[src/rtl/mem_arbiter.sv]
// Two-requester (I-cache / D-cache) arbiter for the shared main-memory port.
// Tie policy: define ARB_RR_EN for round-robin, otherwise D-cache wins every tie.
module mem_arbiter #(
  parameter int AW      = 16,
  parameter int DW      = 16,
  parameter int TIMEOUT = 64
) (
  input  logic          clk,
  input  logic          rst_n,
  input  logic          i_req,
  input  logic          i_wr,
  input  logic [AW-1:0] i_addr,
  input  logic [DW-1:0] i_wdata,
  output logic          i_gnt,
  output logic [DW-1:0] i_rdata,
  input  logic          d_req,
  input  logic          d_wr,
  input  logic [AW-1:0] d_addr,
  input  logic [DW-1:0] d_wdata,
  output logic          d_gnt,
  output logic [DW-1:0] d_rdata,
  output logic          mem_rd,
  output logic          mem_wr,
  output logic [AW-1:0] mem_addr,
  output logic [DW-1:0] mem_wdata,
  input  logic [DW-1:0] mem_rdata,
  input  logic [3:0]    mem_busy,
  output logic          err
);

  typedef enum logic [1:0] {IDLE, GNT_I, GNT_D, DRAIN} state_t;

  localparam logic [7:0] HOLD_LIMIT = 8'(TIMEOUT - 1);

  state_t     state_q, state_d, arb_state;
  logic       last_q, last_d;            // 1: D-cache was the most recent owner
  logic [7:0] hold_cnt_q, hold_cnt_d;
  logic       err_q, err_d;
  logic       i_gnt_q, d_gnt_q;
  logic       d_wins_tie, pick_d;

`ifdef ARB_RR_EN
  assign d_wins_tie = ~last_q;
`else
  // last is still maintained here so both builds share the same state.
  assign d_wins_tie = last_q | 1'b1;
`endif

  assign pick_d    = d_req & (~i_req | d_wins_tie);
  assign arb_state = (i_req | d_req) ? (pick_d ? GNT_D : GNT_I) : IDLE;

  always_comb begin
    state_d    = state_q;
    last_d     = last_q;
    hold_cnt_d = hold_cnt_q;
    unique case (state_q)
      IDLE:  state_d = arb_state;
      GNT_I: if (!i_req) begin
               state_d = DRAIN;
               last_d  = 1'b0;
             end
      GNT_D: if (!d_req) begin
               state_d = DRAIN;
               last_d  = 1'b1;
             end
      DRAIN: if (mem_busy == 4'b0000) state_d = arb_state;
      default: state_d = IDLE;
    endcase

    if (state_d == GNT_I || state_d == GNT_D) begin
      if (state_d != state_q)
        hold_cnt_d = 8'd0;
      else if (hold_cnt_q != 8'hFF)
        hold_cnt_d = hold_cnt_q + 8'd1;
    end

    // err rises in the same cycle hold_cnt reaches its limit.
    err_d = err_q | (((state_d == GNT_I) || (state_d == GNT_D)) && (hold_cnt_d == HOLD_LIMIT));
  end

  always_ff @(posedge clk or negedge rst_n) begin
    if (!rst_n) begin
      state_q    <= IDLE;
      last_q     <= 1'b0;
      hold_cnt_q <= 8'd0;
      err_q      <= 1'b0;
      i_gnt_q    <= 1'b0;
      d_gnt_q    <= 1'b0;
    end else begin
      state_q    <= state_d;
      last_q     <= last_d;
      hold_cnt_q <= hold_cnt_d;
      err_q      <= err_d;
      i_gnt_q    <= (state_d == GNT_I);
      d_gnt_q    <= (state_d == GNT_D);
    end
  end

  assign i_gnt = i_gnt_q;
  assign d_gnt = d_gnt_q;
  assign err   = err_q;

  // Memory port mux keyed off the registered grants, so reset clears it at once.
  assign mem_rd    = (i_gnt_q & i_req & ~i_wr) | (d_gnt_q & d_req & ~d_wr);
  assign mem_wr    = (i_gnt_q & i_req &  i_wr) | (d_gnt_q & d_req &  d_wr);
  assign mem_addr  = i_gnt_q ? i_addr  : (d_gnt_q ? d_addr  : '0);
  assign mem_wdata = i_gnt_q ? i_wdata : (d_gnt_q ? d_wdata : '0);
  assign i_rdata   = i_gnt_q ? mem_rdata : '0;
  assign d_rdata   = d_gnt_q ? mem_rdata : '0;

endmodule

[config.mk]
export PLATFORM = asap7
export DESIGN_NAME = mem_arbiter
export DESIGN_NICKNAME = d
export VERILOG_FILES = /design/src/rtl/mem_arbiter.sv
export SDC_FILE = /design/constraint.sdc
export NUM_CORES = 1
export LEC_CHECK = 0
export ABC_AREA = 1
export BUFFER_PORTS_ARGS = -buffer_cell BUFx2_ASAP7_75t_R
export CORE_AREA = 1.2 1.2 9.2 9.4
export CORNER = BC
export DETAILED_ROUTE_END_ITERATION = 10
export DIE_AREA = 0 0 10.4 10.6
export HOLD_SLACK_MARGIN = 6.0
export PLACE_DENSITY = 0.88
export SYNTH_ARGS = -nofsm -noshare
export SYNTH_HDL_FRONTEND = slang
export SYNTH_SLANG_ARGS = --single-unit
export TNS_END_PERCENT = 5
[constraint.sdc]
# times in ps, capacitances in fF
create_clock -name clk -period 270 [get_ports clk]
set_clock_uncertainty 10 [all_clocks]
set_input_delay 27 -clock clk [delete_from_list [all_inputs] [get_ports clk]]
set_output_delay 27 -clock clk [all_outputs]
set_load 5 [all_outputs]
[asap7_excerpts/config.mk]
# Some lines of asap7/config.mk
# A value set with ?= is a default, which the design's own settings replace.
export DONT_USE_CELLS          = *x1p*_ASAP7* *xp*_ASAP7*
export DONT_USE_CELLS          += SDF* ICG*
export MIN_ROUTING_LAYER       ?= M2
export MIN_CLK_ROUTING_LAYER   ?= M4
export MAX_ROUTING_LAYER       ?= M7
[asap7_excerpts/tech.lef]
# Some lines of asap7/lef/asap7_tech_1x_201209.lef
LAYER M1
  TYPE ROUTING ;
  DIRECTION VERTICAL ;
  PITCH 0.036 ;
  WIDTH 0.018 ;
END M1
LAYER M2
  TYPE ROUTING ;
  DIRECTION HORIZONTAL ;
  WIDTH 0.018 ;
  PITCH 0.045 0.036 ;
END M2
LAYER M3
  TYPE ROUTING ;
  DIRECTION VERTICAL ;
  PITCH 0.036 ;
  WIDTH 0.018 ;
END M3
LAYER M4
  TYPE ROUTING ;
  DIRECTION HORIZONTAL ;
  PITCH 0.048 ;
  WIDTH 0.024 ;
END M4
LAYER M5
  TYPE ROUTING ;
  DIRECTION VERTICAL ;
  PITCH 0.048 ;
  WIDTH 0.024 ;
END M5
LAYER M6
  TYPE ROUTING ;
  DIRECTION HORIZONTAL ;
  PITCH 0.064 ;
  WIDTH 0.032 ;
END M6
LAYER M7
  TYPE ROUTING ;
  DIRECTION VERTICAL ;
  PITCH 0.064 ;
  WIDTH 0.032 ;
  TYPE ROUTING ;
  DIRECTION VERTICAL ;
END M7
# Some lines of asap7/lef/asap7sc7p5t_28_R_1x_220121a.lef
SITE asap7sc7p5t
  CLASS CORE ;
  SIZE 0.054 BY 0.270 ;
END asap7sc7p5t
[asap7_excerpts/setRC.tcl]
# Some lines of asap7/setRC.tcl
# Resistance in kohm and capacitance in fF, per um of wire. Final timing uses extracted values instead.
set_layer_rc -layer M2 -resistance 4.62311E-02 -capacitance 1.84542E-01
set_layer_rc -layer M3 -resistance 3.63251E-02 -capacitance 1.53955E-01
set_layer_rc -layer M4 -resistance 2.03083E-02 -capacitance 1.89434E-01
set_layer_rc -layer M5 -resistance 1.93005E-02 -capacitance 1.71593E-01
set_layer_rc -layer M6 -resistance 1.18619E-02 -capacitance 1.76146E-01
set_layer_rc -layer M7 -resistance 1.25311E-02 -capacitance 1.47030E-01
set_wire_rc -signal -resistance 3.23151E-02 -capacitance 1.73323E-01
set_wire_rc -clock -resistance 5.13971E-02 -capacitance 1.44549E-01
[asap7_excerpts/cells.lib]
/* Parts of the Liberty data used for synthesis and timing (excerpt, values as in the source). It
   holds, for a selection of cell families, the type with the most instances after synthesis of run
   1. It also covers part of the worst setup path after synthesis of run 1. Delay tables are given
   for some arcs of that path. Where several tables fit an arc's edges, the slowest sets its delay;
   tables that set no delay on this path are left out. The other tables are samples, cut to their
   first index points. All files have the units and conditions of the first. Everything else is left
   out. */
/* asap7/lib/NLDM/asap7sc7p5t_AO_RVT_FF_nldm_211120.lib.gz */
library (asap7sc7p5t_AO_RVT_FF_nldm_211120) {
  delay_model : table_lookup;
  capacitive_load_unit (1,ff);
  leakage_power_unit : "1pW";
  time_unit : "1ps";
  voltage_unit : "1V";
  nom_temperature : 0;
  nom_voltage : 0.77;
  operating_conditions (PVT_0P77V_0C) {
    process : 1;
    temperature : 0;
    voltage : 0.77;
  }
  cell (AO21x1_ASAP7_75t_R) {
    area : 0.08748;
    leakage_power () {
      value : 82.0151;
    }
    pin (Y) {
      direction : output;
      function : "(A1 * A2) + (B)";
    }
    pin (A1) {
      direction : input;
      capacitance : 0.620008;
    }
    pin (A2) {
      direction : input;
      capacitance : 0.634173;
    }
    pin (B) {
      direction : input;
      capacitance : 0.634463;
    }
  }
}
/* asap7/lib/NLDM/asap7sc7p5t_INVBUF_RVT_FF_nldm_220122.lib.gz */
library (asap7sc7p5t_INVBUF_RVT_FF_nldm_211120) {
  cell (INVx1_ASAP7_75t_R) {
    area : 0.04374;
    leakage_power () {
      value : 32.6162;
    }
    pin (Y) {
      direction : output;
      function : "!A";
    }
    pin (A) {
      direction : input;
      capacitance : 0.683716;
    }
  }
}
/* asap7/lib/NLDM/asap7sc7p5t_OA_RVT_FF_nldm_211120.lib.gz */
library (asap7sc7p5t_OA_RVT_FF_nldm_211120) {
  lu_table_template (delay_template_7x7_x1) {
    variable_1 : input_net_transition;
    variable_2 : total_output_net_capacitance;
  }
  cell (OAI21x1_ASAP7_75t_R) {
    area : 0.11664;
    pin (Y) {
      direction : output;
      function : "(!A1 * !A2) + (!B)";
      timing () {
        related_pin : "B";
        timing_sense : negative_unate;
        timing_type : combinational;
        when : "(!A1 * A2)";
        cell_fall (delay_template_7x7_x1) {
          index_1 ("5, 10, 20, 40, 80, 160, 320");
          index_2 ("0.72, 1.44, 2.88, 5.76, 11.52, 23.04, 46.08");
          values ( \
            "6.41503, 7.94793, 10.8912, 16.7177, 28.2227, 51.147, 97.0031", \
            "7.78411, 9.36725, 12.2977, 18.1639, 29.6751, 52.5956, 98.4508", \
            "9.66994, 11.7389, 15.2334, 21.1872, 32.652, 55.5896, 101.466", \
            "12.1052, 14.8063, 19.3571, 26.8192, 38.8282, 61.7045, 107.501", \
            "15.1958, 18.5703, 24.6103, 34.2527, 49.8587, 74.4561, 119.809", \
            "19.0765, 23.6156, 31.3625, 44.044, 64.2325, 95.8091, 145.462", \
            "23.9002, 29.6323, 39.6863, 56.1053, 82.5741, 124.173, 187.561" \
          );
        }
      }
    }
    pin (A1) {
      direction : input;
      capacitance : 1.23921;
    }
    pin (A2) {
      direction : input;
      capacitance : 1.07892;
    }
    pin (B) {
      direction : input;
      capacitance : 1.37889;
    }
  }
}
/* asap7/lib/NLDM/asap7sc7p5t_SIMPLE_RVT_FF_nldm_211120.lib.gz */
library (asap7sc7p5t_SIMPLE_RVT_FF_nldm_250407) {
  lu_table_template (delay_template_7x7) {
    variable_1 : input_net_transition;
    variable_2 : total_output_net_capacitance;
  }
  power_lut_template (power_template_7x7) {
    variable_1 : input_transition_time;
    variable_2 : total_output_net_capacitance;
  }
  cell (AND3x1_ASAP7_75t_R) {
    area : 0.08748;
    cell_leakage_power : 64.4823;
    leakage_power () {
      value : 64.4823;
    }
    pin (Y) {
      direction : output;
      function : "(A * B * C)";
      internal_power () {
        related_pin : "C";
        rise_power (power_template_7x7) {
          index_1 ("5, 10");
          index_2 ("0.72, 1.44, 2.88");
          values ( \
            "0.362125, 0.371959, 0.383826", \
            "0.351447, 0.361175, 0.373079" \
          );
        }
      }
    }
    pin (A) {
      direction : input;
      capacitance : 0.653322;
    }
    pin (B) {
      direction : input;
      capacitance : 0.612447;
    }
    pin (C) {
      direction : input;
      capacitance : 0.645417;
    }
  }
  cell (NOR2x1_ASAP7_75t_R) {
    area : 0.08748;
    cell_leakage_power : 45.8729;
    leakage_power () {
      value : 45.8729;
    }
    pin (Y) {
      direction : output;
      function : "(!A * !B)";
      internal_power () {
        related_pin : "B";
        rise_power (power_template_7x7) {
          index_1 ("5, 10");
          index_2 ("0.72, 1.44");
          values ( \
            "0.582777, 0.596245", \
            "0.567803, 0.578972" \
          );
        }
      }
    }
    pin (A) {
      direction : input;
      capacitance : 1.08944;
    }
    pin (B) {
      direction : input;
      capacitance : 1.10419;
    }
  }
  cell (NOR2x2_ASAP7_75t_R) {
    area : 0.1458;
    pin (Y) {
      direction : output;
      function : "(!A * !B)";
      timing () {
        related_pin : "B";
        timing_sense : negative_unate;
        timing_type : combinational;
        cell_rise (delay_template_7x7) {
          index_1 ("5, 10, 20, 40, 80, 160, 320");
          index_2 ("1.44, 2.88, 5.76, 11.52, 23.04, 46.08, 92.16");
          values ( \
            "6.09016, 8.06951, 11.8775, 19.3542, 34.1921, 63.8194, 123.039", \
            "7.48035, 9.57951, 13.4041, 20.9057, 35.7729, 65.4195, 124.63", \
            "9.25752, 12.0381, 16.54, 24.08, 38.9748, 68.6449, 127.871", \
            "11.6423, 15.2468, 21.14, 30.3126, 45.4381, 75.0007, 134.34", \
            "14.76, 19.5049, 27.2185, 39.2934, 57.8292, 88.1072, 147.358", \
            "18.9692, 25.131, 35.1373, 51.0353, 75.4672, 112.901, 173.518", \
            "24.5708, 32.5985, 45.5831, 66.4232, 98.5469, 147.987, 223.113" \
          );
        }
      }
    }
    pin (A) {
      direction : input;
      capacitance : 2.10831;
    }
    pin (B) {
      direction : input;
      capacitance : 2.22658;
    }
  }
  cell (XOR2x2_ASAP7_75t_R) {
    area : 0.16038;
    pin (Y) {
      direction : output;
      function : "(A * !B) + (!A * B)";
      timing () {
        related_pin : "A";
        timing_sense : non_unate;
        timing_type : combinational;
        cell_fall (delay_template_7x7) {
          index_1 ("5, 10, 20, 40, 80, 160, 320");
          index_2 ("1.44, 2.88, 5.76, 11.52, 23.04, 46.08, 92.16");
          values ( \
            "18.7489, 21.3266, 25.5636, 32.9249, 46.6309, 73.4954, 126.992", \
            "20.2846, 22.86, 27.0952, 34.4645, 48.1726, 75.0396, 128.57", \
            "23.4707, 26.0325, 30.2648, 37.6291, 51.3328, 78.2185, 131.709", \
            "28.8609, 31.5017, 35.8033, 43.1942, 56.9436, 83.8125, 137.337", \
            "36.4853, 39.239, 43.6695, 51.2201, 65.0607, 91.9903, 145.508", \
            "47.3014, 50.3441, 55.0196, 62.7482, 76.6215, 103.519, 157.153", \
            "63.3813, 66.7317, 71.8856, 79.9796, 93.9777, 120.892, 174.429" \
          );
        }
      }
    }
    pin (A) {
      direction : input;
      capacitance : 0.995826;
    }
    pin (B) {
      direction : input;
      capacitance : 1.08174;
    }
  }
}
# After elaboration in Yosys (flattened, before gate mapping)
# Cells that the tools add are included.
classes:
  mux: 15
  n_mul: 0
  shift: 0
  div: 0
  magnitude_cmp: 0
  n_eq_ne: 8
  reduce_logical: 4
  add_sub_neg: 1
  bitwise: 12
ops:
  columns: ["operator", "count"]
  rows:
  - ["16-bit two-way mux", 6]
  - ["8-bit two-way mux", 3]
  - ["2-bit two-way mux", 5]
  - ["8-bit by 1-bit adder with 8-bit output, second input constant", 1]
  - ["8-bit by 6-bit equality test with 1-bit output, second input constant", 1]
  - ["8-bit inequality test, second input constant", 1]
  - ["2-bit one-hot mux with 4 select lines", 1]
  - ["1-bit bitwise AND", 6]
  - ["2-bit equality test, second input constant", 3]
  - ["2-bit by 1-bit equality test with 1-bit output, second input constant", 2]
  - ["4-bit logical NOT", 1]
  - ["1-bit bitwise OR", 4]
  - ["2-bit logical NOT", 1]
  - ["2-bit inequality test", 1]
  - ["1-bit inverter", 2]
  - ["1-bit logical AND", 1]
  - ["1-bit logical OR", 1]
word_totals:
  mem_count: 0
  latchBits: 0
  regBits: 13
  input_bits: 90
  word_cells: 45
  ram_bits: 0
  mem_bits_ro: 0
  output_inout_bits: 69

# Logic depth before layout (Yosys ltp)
# Gate-level depths: netlist of run 1.
logic_depth:
  depth_word: 10
  mapped_depth: 13
  ltp_nobuf: 12

# Least setup slack after synthesis of run 1
# Ideal clock, no wire load.
synth_path:
  path_type: "register to register"
  startpoint: "register state_q[0]"
  endpoint: "register err_q, in the netlist err"
  synth_period_minus_slack_ps: 224.3
  n_path_buf: 1
  setup_ps: 15.0
  required_time_ps: 245.0
  t_arrival_ps: 199.3
  path_slack_ps: 45.7
  stages_incl_launch_ff: 12
  cell_sequence: "DFFASRHQNx1 BUFx6f AND2x4 AND2x4 INVx3 NAND2x2 XOR2x2 NAND2x1 OAI21x1 NOR2x2 NAND3x1 OAI21x1"
synth_via:
  elab_chain_len: 8
  elab_cells_between_ends: 17
  classes_between: "eq/ne (7); mux (6); bitwise (1); reduce/logical (3)"
synth_lines:
  columns: ["element", "line", "rtl"]
  rows:
  - ["start: declaration", "35", "state_t state_q, state_d, arb_state;"]
  - ["start signal: assignment", "90", "state_q <= state_d;"]
  - ["2-bit equality test (tied with other cells)", "56", "unique case (state_q)"]
  - ["2-bit one-hot mux with 4 select lines (*)", "56", null]
  - ["named net state_d[0]", "35", null]
  - ["2-bit inequality test (tied with other cells)", "71", "if (state_d != state_q)"]
  - ["8-bit two-way mux / 1-bit logical OR (equally long branches)", "71, 70", null]
  - ["8-bit two-way mux (*)", "70", "if (state_d == GNT_I || state_d == GNT_D) begin"]
  - ["named net hold_cnt_d[4]", "37", "logic [7:0] hold_cnt_q, hold_cnt_d;"]
  - ["8-bit by 6-bit equality test with 1-bit output (*)", "78", "err_d = err_q | (((state_d == GNT_I) || (state_d == GNT_D)) && (hold_cnt_d == HOLD_LIMIT));"]
  - ["1-bit logical AND (*)", "78", null]
  - ["1-bit bitwise OR (*)", "78", null]
  - ["named net err_d", "38", "logic err_q, err_d;"]
  - ["end signal: assignment", "93", "err_q <= err_d;"]
  - ["end: declaration", "38", null]
# Mark *: on every way through the listed nets, which the timed path passes. The rest lies on a longest branch.

# Final worst setup path of run 1
layout_path:
  startpoint: "register state_q[1]"
  endpoint: "register err_q, in the netlist err"
# Same word-level chain as after synthesis.

# The excerpt's cells in the synthesized netlist of run 1
synth_cells_by_type:
  columns: ["lib_cell", "count", "area_um2"]
  rows:
  - ["NOR2x1", 47, 4.112]
  - ["INVx1", 41, 1.793]
  - ["AND3x1", 33, 2.887]
  - ["AO21x1", 32, 2.799]
  - ["OAI21x1", 11, 1.283]
  - ["NOR2x2", 5, 0.729]
  - ["XOR2x2", 1, 0.160]
  - ["other types (19)", 81, 12.160]
  - ["total", 251, 25.923]

# Slew, load and delay along the worst setup path after synthesis of run 1
# Ideal clock, no wire load.
synth_path_start:
  path_type: "register to register"
  launch_clk_at_ps: 0.0
synth_path_arcs:
  columns: ["lib_cell", "pins", "edges", "input_slew_ps", "load_fF", "cell_delay_ps", "t_out_ps"]
  rows:
  - ["DFFASRHQNx1", "CLK->QN", "rise->rise", 0.0, 1.33, 38.4, 38.4]
  - ["BUFx6f", "A->Y", "rise->rise", 17.7, 9.54, 18.3, 56.8]
  - ["AND2x4", "A->Y", "rise->rise", 13.1, 2.28, 15.1, 71.9]
  - ["AND2x4", "B->Y", "rise->rise", 7.5, 3.20, 15.1, 87.0]
  - ["INVx3", "A->Y", "rise->fall", 8.9, 2.04, 5.3, 92.3]
  - ["NAND2x2", "A->Y", "fall->rise", 6.0, 3.64, 11.1, 103.3]
  - ["XOR2x2", "A->Y", "rise->fall", 16.0, 12.23, 37.2, 140.5]
  - ["NAND2x1", "B->Y", "fall->rise", 34.4, 1.99, 17.9, 158.4]
  - ["OAI21x1", "B->Y", "rise->fall", 20.9, 2.22, 13.8, 172.2]
  - ["NOR2x2", "B->Y", "fall->rise", 17.4, 2.01, 9.8, 182.1]
  - ["NAND3x1", "B->Y", "rise->fall", 12.5, 1.08, 8.5, 190.6]
  - ["OAI21x1", "A2->Y", "fall->rise", 10.9, 0.62, 8.7, 199.3]
synth_capture:
  t_arrival_ps: 199.3
  required_time_ps: 245.0
  path_slack_ps: 45.7

==> impl_metrics.csv, run 1 <==
group,metric,value,unit
sta,tightest_slew,85.9,ps
layout,drive_gt1_share,45.1,%
synthesis,async_reset_ff_share,100,%
run,drv_cap,0,
synthesis,netlist_instances,251,
clock_network,clk_latency,32,ps
clock_network,ctsResizeCount,0,
power_and_ir_drop,power_switching,464,uW
synthesis,ys_ff_latch,13,
sta,drv_slew,0,
placement,hpwl,742,um
clock_network,cts_buffers,3,
floorplan,die_w,10.4,um
sta,slew-limit-headroom,73.1,%
detailed_routing,drt_iter0_drc,89,
power_and_ir_drop,powerDensity,20600,mW/mm^2
sta,timing.fmax,3920,MHz
power_and_ir_drop,p_leak,23.1,nW
layout,synthToLayoutAreaGrowth,52.0,%
global_routing,grt_pass1_wl,1340,um
synthesis,synth_cell_types,26,
sta,hold_viol_final,0,
detailed_routing,ant_nets,0,
synthesis,ys_warn_count,1,
detailed_routing,finalWirelength,864,um
detailed_routing,via_per_inst,5.97,
detailed_routing,firstDrtPassIters,3,
clock_network,clk_path_buf_depth,2,
floorplan,rows,29,
power_and_ir_drop,clkPwrFrac,8.1,%
power_and_ir_drop,swShare,57.2,%
detailed_routing,avgRoutedWirePerCell,1.82,um
global_routing,grt_pass1_vias,2581,
critical_path,worst-path-max-fanout,8,
clock_network,clk_pin_slew_worst_paths,19,ps
synthesis,yosys-top-cells-area,"DFFASRHQNx1, NOR2x1, AND3x1",
layout,layout.nets,508,
placement,placed_area,38.8,um^2
clock_network,cts_tree,"built",
power_and_ir_drop,vdd_drop_max,5.47,mV
sta,period_share,94.4,%
power_and_ir_drop,share_comb_of_total_power,78.1,%
sta,whs,9.59,ps
synthesis,synth_most_common_cell,"NOR2x1",
sta,finalSetupViolations,0,
synthesis,yosysTopAreaCellShare,19.0,%
detailed_routing,drc,0,
critical_path,reg2reg_from,"state_q[1]",
global_routing,globalRouteOverflowTotal,0,
sta,min_period,255,ps
clock_network,post-cts-setup-buffer-count,0,
synthesis,yosysTopAreaCell,"DFFASRHQNx1",
detailed_routing,vias,2836,
floorplan,die_h,10.6,um
synthesis,synth_ff_type,"DFFASRHQNx1",
power_and_ir_drop,power.internal,347,uW
layout,antennaDiodeCount,0,
placement,portBuffers,158,
floorplan,core_area,62.2,um^2
critical_path,path_class,"reg2reg",
critical_path,crit_path_start,"state_q[1]",
layout,nFillCells,345,
critical_path,cp-end-kind,"flip-flop",
synthesis,synth_common_cells,"NOR2x1, INVx1, AND3x1",
critical_path,crit_required,279,ps
floorplan,dieArea,110,um^2
critical_path,arrival,263,ps
global_routing,grt_usage,9.17,%
synthesis,synth-seq-area-share,19.0,%
floorplan,io_pins,159,
worst_hold_path,worstHoldPathType,"in2async",
sta,rsz0062_at_grt,"no",
critical_path,worst_setup_path_start_kind,"flip-flop",
outcome,outcome,"finished, final reports clean",
global_routing,grt_start_max_net_pins,42,
floorplan,initial_core_util,41.7,%
layout,design_area,39.4,um^2
clock_network,root_buffer,"BUFx2",
clock_network,clkSinkCount,13,
placement,gp_congestion,0.550,
synthesis,avgSynthCellArea,0.103,um^2
synthesis,synth_area,25.9,um^2
sta,tns,0,ps
power_and_ir_drop,seqPwrFrac,13.8,%
clock_network,htreeDepth,1,
[final timing paths]
check | to | slack [ps] | cells past startpoint
setup / recovery | err | 15 | 9
hold / removal | hold_cnt_q[7] | 10 | 3
setup reg to reg | err | 15 | 9
hold reg to reg | err | 29 | 1
max in group asynchronous | state_q[0] | 230 | 3
min in group clk | state_q[1] | 18 | 3
[routing by layer]
metal / wire [um] / share of wire (%) / track usage, %
M3: 378 / 44 / 17.5
M6: 0 / 0 / 0
M2: 295 / 34 / 19.8
M5: 58 / 6.7 / 2.97
M4: 131 / 15 / 4.40
M7: 0 / 0 / 0
[timing repair]
item | in CTS | in global routing
setup endpoints to repair | 0 | 0
hold buffers | 2 | 0
endpoints found under the hold margin | 13 | 0
[layout make-up]
type | instances | area [um^2] | share of cell area [%]
clock buffers | 4 | 0.452 | 1.15
inverters | 43 | 1.92 | 4.89
multi-input cells | 178 | 17.6 | 44.8
flip-flops and latches | 13 | 4.93 | 12.5
well taps | 58 | 1.69 | 4.29
tie cells | 13 | 0.569 | 1.44
repair buffers | 166 | 12.2 | 30.9
[critical path, stage by stage, from the launching register on]
cell and delay [ps]:
DFFASRHQNx1 66, INVx1 27, OAI21x1 17, NAND2x2 16, XOR2x2 38, NAND2x1 20, OAI21x1 14, NOR2x2 10
NAND3x1 9, OAI21x1 9
[registers in the layout, indices dropped and copies added (netlist names)]
register and cells:
d_gnt 1, state_q 2, err 1, i_gnt 1
hold_cnt_q 8
[logic make-up (layout without fill, tap and decap cells)]
family	count (synthesis)	after routing	synth area share (%)
XOR/XNOR	2	2	1.24
other	1	13	0.169
AND/OR/NAND/NOR	118	118	43.8
AO/OA/AOI/OAI	58	58	23.1
flip-flops	13	13	19.0
buffers and inverters	59	213	12.8
[cell usage in the layout, fill, tap and decap left out]
cell type / Yosys / routed
BUFx2: 13 / 163
NOR2x1: 47 / 47
INVx1: 41 / 41
AND3x1: 33 / 33
AO21x1: 32 / 32
NAND2x1: 19 / 19
DFFASRHQNx1: 13 / 13
TIEHIx1: 1 / 13
OAI21x1: 11 / 11
AOI21x1: 9 / 9
BUFx3: 0 / 6
NOR2x2: 5 / 5
NAND2x2: 4 / 4
NAND3x1: 4 / 4
AND2x4: 2 / 2
AND2x2: 2 / 2
AOI211x1: 2 / 2
AO32x1: 2 / 2
INVx3: 1 / 1
INVx2: 1 / 1
AOI22x1: 1 / 1
XOR2x2: 1 / 1
OR4x1: 1 / 1
XNOR2x2: 1 / 1
OA211x2: 1 / 1
NOR3x1: 1 / 1
BUFx12: 0 / 1
[metrics by stage]
stage / utilization [%] / setup slack [ps] / cells / power [mW]
after floorplan: - / 45.7 / 263 / 0.604
after global placement: 62.4 / 26.4 / 469 / 0.740
after detailed placement: 62.4 / 20.3 / 469 / 0.746
after CTS: 63.4 / 17.0 / 475 / 0.812
after global routing: 63.4 / 8.16 / 475 / 0.838
final: 63.4 / 15.2 / 475 / 0.812
[power groups by stage]
| stage | clock [mW] | sequential, mW | combinational [mW] |
|---|---|---|---|
| 2_1_floorplan | 0 | 0.107 | 0.497 |
| 3_3_place_gp | 0 | 0.113 | 0.627 |
| 3_5_place_dp | 0 | 0.114 | 0.632 |
| 4_1_cts | 0.0655 | 0.112 | 0.635 |
| 5_1_grt | 0.0680 | 0.114 | 0.656 |
| 6_report | 0.0660 | 0.112 | 0.634 |
Note: power is estimated with default switching activity, not from simulation.
==> run 2: changes to the inputs <==
--- a/config.mk
+++ b/config.mk
@@ -7,12 +7,12 @@
 export LEC_CHECK = 0
 export ABC_AREA = 1
 export BUFFER_PORTS_ARGS = -buffer_cell BUFx2_ASAP7_75t_R
-export CORE_AREA = 1.2 1.2 9.2 9.4
+export CORE_AREA = 3 3 11 11.2
 export CORNER = BC
 export DETAILED_ROUTE_END_ITERATION = 10
-export DIE_AREA = 0 0 10.4 10.6
+export DIE_AREA = 0 0 14 14.2
 export HOLD_SLACK_MARGIN = 6.0
-export PLACE_DENSITY = 0.88
+export PLACE_DENSITY = 0.92
 export SYNTH_ARGS = -nofsm -noshare
 export SYNTH_HDL_FRONTEND = slang
 export SYNTH_SLANG_ARGS = --single-unit
==> impl_metrics.csv, run 2 (synthesized netlist as in run 1, its figures left out) <==
group,metric,value,unit
power_and_ir_drop,power.internal,327,uW
layout,post-route-util,63.2,%
power_and_ir_drop,p_leak,23.1,nW
global_routing,grt_pass1_vias,2596,
sta,drv_slew,0,
run,drv_cap,0,
floorplan,die_w,14,um
worst_hold_path,worstHoldPathType,"in2async",
detailed_routing,finalWirelength,1210,um
critical_path,cp-end-kind,"flip-flop",
placement,gp_congestion,0.549,
sta,tns,0,ps
power_and_ir_drop,vdd_drop_max,3.76,mV
sta,period_share,93.3,%
placement,hpwl,1100,um
detailed_routing,ant_nets,0,
layout,final_common_cell,"BUFx2",
layout,antennaDiodeCount,0,
layout,synthToLayoutAreaGrowth,51.6,%
layout,reg_top3,"hold_cnt_q: 8 flops, state_q: 2 flops",
clock_network,clk_latency,31,ps
power_and_ir_drop,power,795,uW
power_and_ir_drop,powerDensity,20200,mW/mm^2
detailed_routing,drt_iter0_drc,81,
clock_network,clk_pin_slew_worst_paths,17,ps
critical_path,worst_setup_path_start_kind,"flip-flop",
sta,finalSetupViolations,0,
power_and_ir_drop,share_comb_of_total_power,79.9,%
critical_path,path_class,"reg2reg",
power_and_ir_drop,power_switching,467,uW
floorplan,initial_core_util,41.7,%
global_routing,globalRouteOverflowTotal,0,
sta,min_period,252,ps
detailed_routing,top_layer,"M5",
critical_path,crit_required,278,ps
clock_network,htreeDepth,1,
sta,slew-limit-headroom,81.6,%
detailed_routing,dr_wl_m4,318,um
floorplan,io_pins,159,
placement,portBuffers,158,
power_and_ir_drop,seqPwrFrac,14.7,%
sta,rsz0062_at_grt,"no",
clock_network,cts_buffers,3,
layout,layout.nets,508,
layout,top_register,"hold_cnt_q",
sta,hold_viol_final,0,
clock_network,root_buffer,"BUFx2",
global_routing,grt_usage,6.97,%
floorplan,core_area,62.2,um^2
floorplan,die_h,14.2,um
global_routing,grt_pass1_wl,1680,um
detailed_routing,wl_m2,387,um
outcome,outcome,"finished, final reports clean",
clock_network,clkSinkCount,13,
detailed_routing,firstDrtPassIters,4,
detailed_routing,via_per_inst,6.01,
detailed_routing,wl_m3,410,um
critical_path,worst-path-max-fanout,8,
detailed_routing,avgRoutedWirePerCell,2.54,um
floorplan,dieArea,199,um^2
clock_network,ctsResizeCount,0,
sta,timing.fmax,3970,MHz
global_routing,grt_start_max_net_pins,46,
power_and_ir_drop,clkPwrFrac,5.5,%
detailed_routing,drc,0,
layout,largest_register_ff_count,8,
power_and_ir_drop,swShare,58.8,%
detailed_routing,vias,2857,
sta,tightest_slew,58.9,ps
critical_path,arrival,260,ps
clock_network,cts_tree,"built",
floorplan,rows,29,
layout,final_cell_mix,"BUFx2, NOR2x1, INVx1",
clock_network,clk_path_buf_depth,2,
layout,drive_gt1_share,45.1,%
run 2: routing by layer:
metal | global-route usage (%) | vias up
M1 | - | 1117
M7 | 0 | -
M5 | 3.25 | 0
M6 | 0 | 0
M4 | 7.57 | 43
M2 | 13.7 | 1443
M3 | 10.4 | 254
run 2: cell type report:
class	instances	area [um^2]
inverter	43	1.92
fill	362	22.9
timing repair buffer	166	12.2
sequential	13	4.93
tap	58	1.69
tie	13	0.569
multi-input combinational	178	17.6
clock buffer	4	0.292
run 2: path summary, 6_finish.rpt:
path	slack, ps	cells after the start	endpoint	from
worst min-delay path	10	3	hold_cnt_q[1]	rst_n
worst min register to register	29	1	err	err
worst max-delay path	18	9	err	state_q[1]
worst max register to register	18	9	err	state_q[1]
max in group asynchronous	228	3	hold_cnt_q[6]	rst_n
min in group clk	20	3	state_q[1]	d_req
run 2: metrics by stage:
stage | hold WS, ps | cell area, um^2 | instances | setup WS [ps]
floorplan | 0.0965 | 26.4 | 263 | 45.7
CTS | 11.1 | 39.3 | 475 | 18.3
global route | 11.6 | 39.3 | 475 | 8.75
finish | 10.5 | 39.3 | 475 | 18.1
detailed placement | 21.8 | 38.9 | 469 | 21.5
global placement | 21.8 | 38.9 | 469 | 26.5
run 2: critical path: stages (launching register included):
cell,delay (ps)
DFFASRHQNx1,65
INVx1,27
OAI21x1,16
NAND2x2,16
XOR2x2,38
NAND2x1,21
OAI21x1,15
NOR2x2,10
NAND3x1,9
OAI21x1,9
run 2: timing repair:
item,CTS,global route
hold endpoints to repair,13,0
hold buffers,2,0
setup buffers,0,0
endpoints found under the setup margin,0,0
run 2: power by group through the flow:
stage | sequential (mW) | clock, mW | combinational, mW
after floorplan | 0.107 | 0 | 0.497
after global placement | 0.118 | 0 | 0.631
after CTS | 0.117 | 0.0437 | 0.639
final | 0.116 | 0.0436 | 0.635
after detailed placement | 0.118 | 0 | 0.637
after global routing | 0.118 | 0.0460 | 0.663
==> run 3: changes to the inputs <==
--- a/config.mk
+++ b/config.mk
@@ -7,12 +7,12 @@
 export LEC_CHECK = 0
 export ABC_AREA = 1
 export BUFFER_PORTS_ARGS = -buffer_cell BUFx2_ASAP7_75t_R
-export CORE_AREA = 3 3 11 11.2
+export CORE_AREA = 1 1 9.4 9.6
 export CORNER = BC
 export DETAILED_ROUTE_END_ITERATION = 10
-export DIE_AREA = 0 0 14 14.2
+export DIE_AREA = 0 0 10.4 10.6
 export HOLD_SLACK_MARGIN = 6.0
-export PLACE_DENSITY = 0.92
+export PLACE_DENSITY = 0.88
 export SYNTH_ARGS = -nofsm -noshare
 export SYNTH_HDL_FRONTEND = slang
 export SYNTH_SLANG_ARGS = --single-unit
==> constraint.sdc (replaced) <==
# times in ps, capacitances in fF
create_clock -name clk -period 230 [get_ports clk]
set_clock_uncertainty 10 [all_clocks]
set_input_delay 23 -clock clk [delete_from_list [all_inputs] [get_ports clk]]
set_output_delay 23 -clock clk [all_outputs]
set_load 5 [all_outputs]
==> impl_metrics.csv, run 3 (synthesized netlist as in run 1, its figures left out) <==
group,metric,value,unit
clock_network,htreeDepth,1,
layout,nFillCells,370,
global_routing,grt_usage,8.79,%
clock_network,clk_path_buf_depth,2,
layout,final_common_cell,"BUFx2",
layout,drive_gt1_share,47.6,%
critical_path,crit_required,246,ps
global_routing,globalRouteOverflowTotal,0,
clock_network,root_buffer,"BUFx2",
clock_network,clkSinkCount,13,
global_routing,grt_pass1_vias,2735,
outcome,outcome,"finished, violations left",
detailed_routing,drc,0,
critical_path,cp-end-kind,"flip-flop",
clock_network,cts_buffers,3,
critical_path,crit_path_cell_trace,"BUFx6f, AND2x4, AND2x4, INVx3, NAND2x2, XOR2x2, NOR2x1, NOR2x1, NOR3x1, NAND2x1, OAI21x1",
critical_path,arrival,251,ps
sta,rsz0062_at_grt,"yes",
critical_path,crit_family,"simple AND/OR/NAND/NOR gates",
run,drv_cap,0,
critical_path,reg2reg_from,"state_q[0]",
clock_network,cts_tree,"built",
outcome,violations,"negative setup slack",
critical_path,worst-path-max-fanout,8,
critical_path,r2r_end,"err",
sta,setup_ws,-4.75,ps
sta,finalSetupViolations,2,
critical_path,cp_slowest_cell,"DFFASRHQNx1",
global_routing,grt_pass1_wl,1280,um
placement,hpwl,710,um
layout,layout.nets,524,
detailed_routing,avgRoutedWirePerCell,1.64,um
sta,hold_viol_final,0,
layout,reg_top3,"hold_cnt_q: 8 flops, state_q: 2 flops",
sta,min_period,235,ps
sta,timing.fmax,4260,MHz
sta,whs,16.5,ps
placement,portBuffers,158,
power_and_ir_drop,vdd_drop_max,4.78,mV
power_and_ir_drop,p_leak,24.8,nW
sta,drv_slew,0,
power_and_ir_drop,power,993,uW
sta,period_share,102,%
power_and_ir_drop,powerDensity,24200,mW/mm^2
floorplan,io_pins,159,
sta,slew-limit-headroom,79.0,%
detailed_routing,vias,2841,
detailed_routing,drt_iter0_drc,64,
clock_network,clk_latency,31,ps
layout,top_register,"hold_cnt_q",
layout,design_area,41.0,um^2
critical_path,ff2ff_path_depth,11,
global_routing,grt_start_max_net_pins,36,
detailed_routing,via_per_inst,5.74,
floorplan,core_area,70.1,um^2
critical_path,worst_setup_path_start_kind,"flip-flop",
detailed_routing,firstDrtPassIters,3,
critical_path,path_class,"reg2reg",
layout,final_cell_mix,"BUFx2, NOR2x1, INVx1",
floorplan,die_w,10.4,um
critical_path,crit_path_max_incr_delay,44,ps
floorplan,initial_core_util,37.0,%
detailed_routing,finalWirelength,814,um
layout,largest_register_ff_count,8,
layout,antennaDiodeCount,0,
clock_network,clk_pin_slew_worst_paths,17,ps
floorplan,die_h,10.6,um
placement,place_worst_setup_slack,-1.42,ps
detailed_routing,ant_nets,0,
sta,tightest_slew,67.4,ps
worst_hold_path,worstHoldPathType,"in2async",
critical_path,r2r_slack,-5,ps
placement,gp_congestion,0.558,
placement,placed_area,40.1,um^2
floorplan,dieArea,110,um^2
layout,synthToLayoutAreaGrowth,58.3,%
floorplan,rows,31,
critical_path,cp_num_buf_inv,2,
[run 3: cell count changes in the layout (fill, tap and decap cells not counted)]
cell	before	now
BUFx2	164	165
BUFx3	5	17
BUFx6f	1	4
INVx1	41	40
INVx2	1	2
NAND2x1	19	18
NAND2x2	4	5
[run 3: layer usage]
metal | GRT usage [%] | vias to the layer above | routed length [um]
M7 | 0 | - | 0
M6 | 0 | 0 | 0
M5 | 4.04 | 0 | 63
M4 | 3.01 | 66 | 116
M3 | 17.2 | 220 | 361
M2 | 18.7 | 1406 | 273
M1 | - | 1149 | -
[run 3: cell type report]
cell class              count  area [um^2]  area share, %
well taps                  62         1.81           4.40
clock buffers               4        0.292          0.710
multi-input cells         178         17.7           43.1
tie cells                  13        0.569           1.39
flip-flops and latches     13         4.93           12.0
inverters                  43         1.94           4.72
repair buffers            182         13.8           33.6
[run 3: worst register-to-register path, delay by kind of cell, from the launching register on]
family,cells,stage delay [ps]
AOI/OAI and AO/OA,1,7
xor gates and xnor gates,1,44
buffers and inverters,2,24
and+or+nand+nor,7,100
DFF,1,44
[run 3: report_power, final]
group / internal (mW) / switching (mW)
sequential: 0.102 / 0.0197
clock: 0.0231 / 0.0278
combinational: 0.313 / 0.508
[run 3: worst max path at each step]
stage                           from  depth (start not counted)  endpoint  slack (ps)
after floorplan           state_q[0]                         11       err           6
after global placement    state_q[0]                         11       err           2
after detailed placement  state_q[0]                         11       err          -1
after CTS                 state_q[0]                         11       err          -5
after global routing      state_q[0]                         11       err         -13
final                     state_q[0]                         11       err          -5
[run 3: repair_timing]
action,4_1_cts,5_1_grt
resized for setup,2,1
hold buffers,2,1
endpoints found under the setup margin,1,2
setup buffers,3,1
cloned,0,0
pin swaps,6,4
endpoints found under the hold margin,13,4
[run 3: per-stage QoR]
step	TNS (ps)	util [%]	std cells
after global routing	-21.1	58.6	495
after detailed placement	-1.42	57.2	484
after CTS	-5.87	58.3	493
after floorplan	0	-	263
final	-7.72	58.6	495
after global placement	0	57.2	484
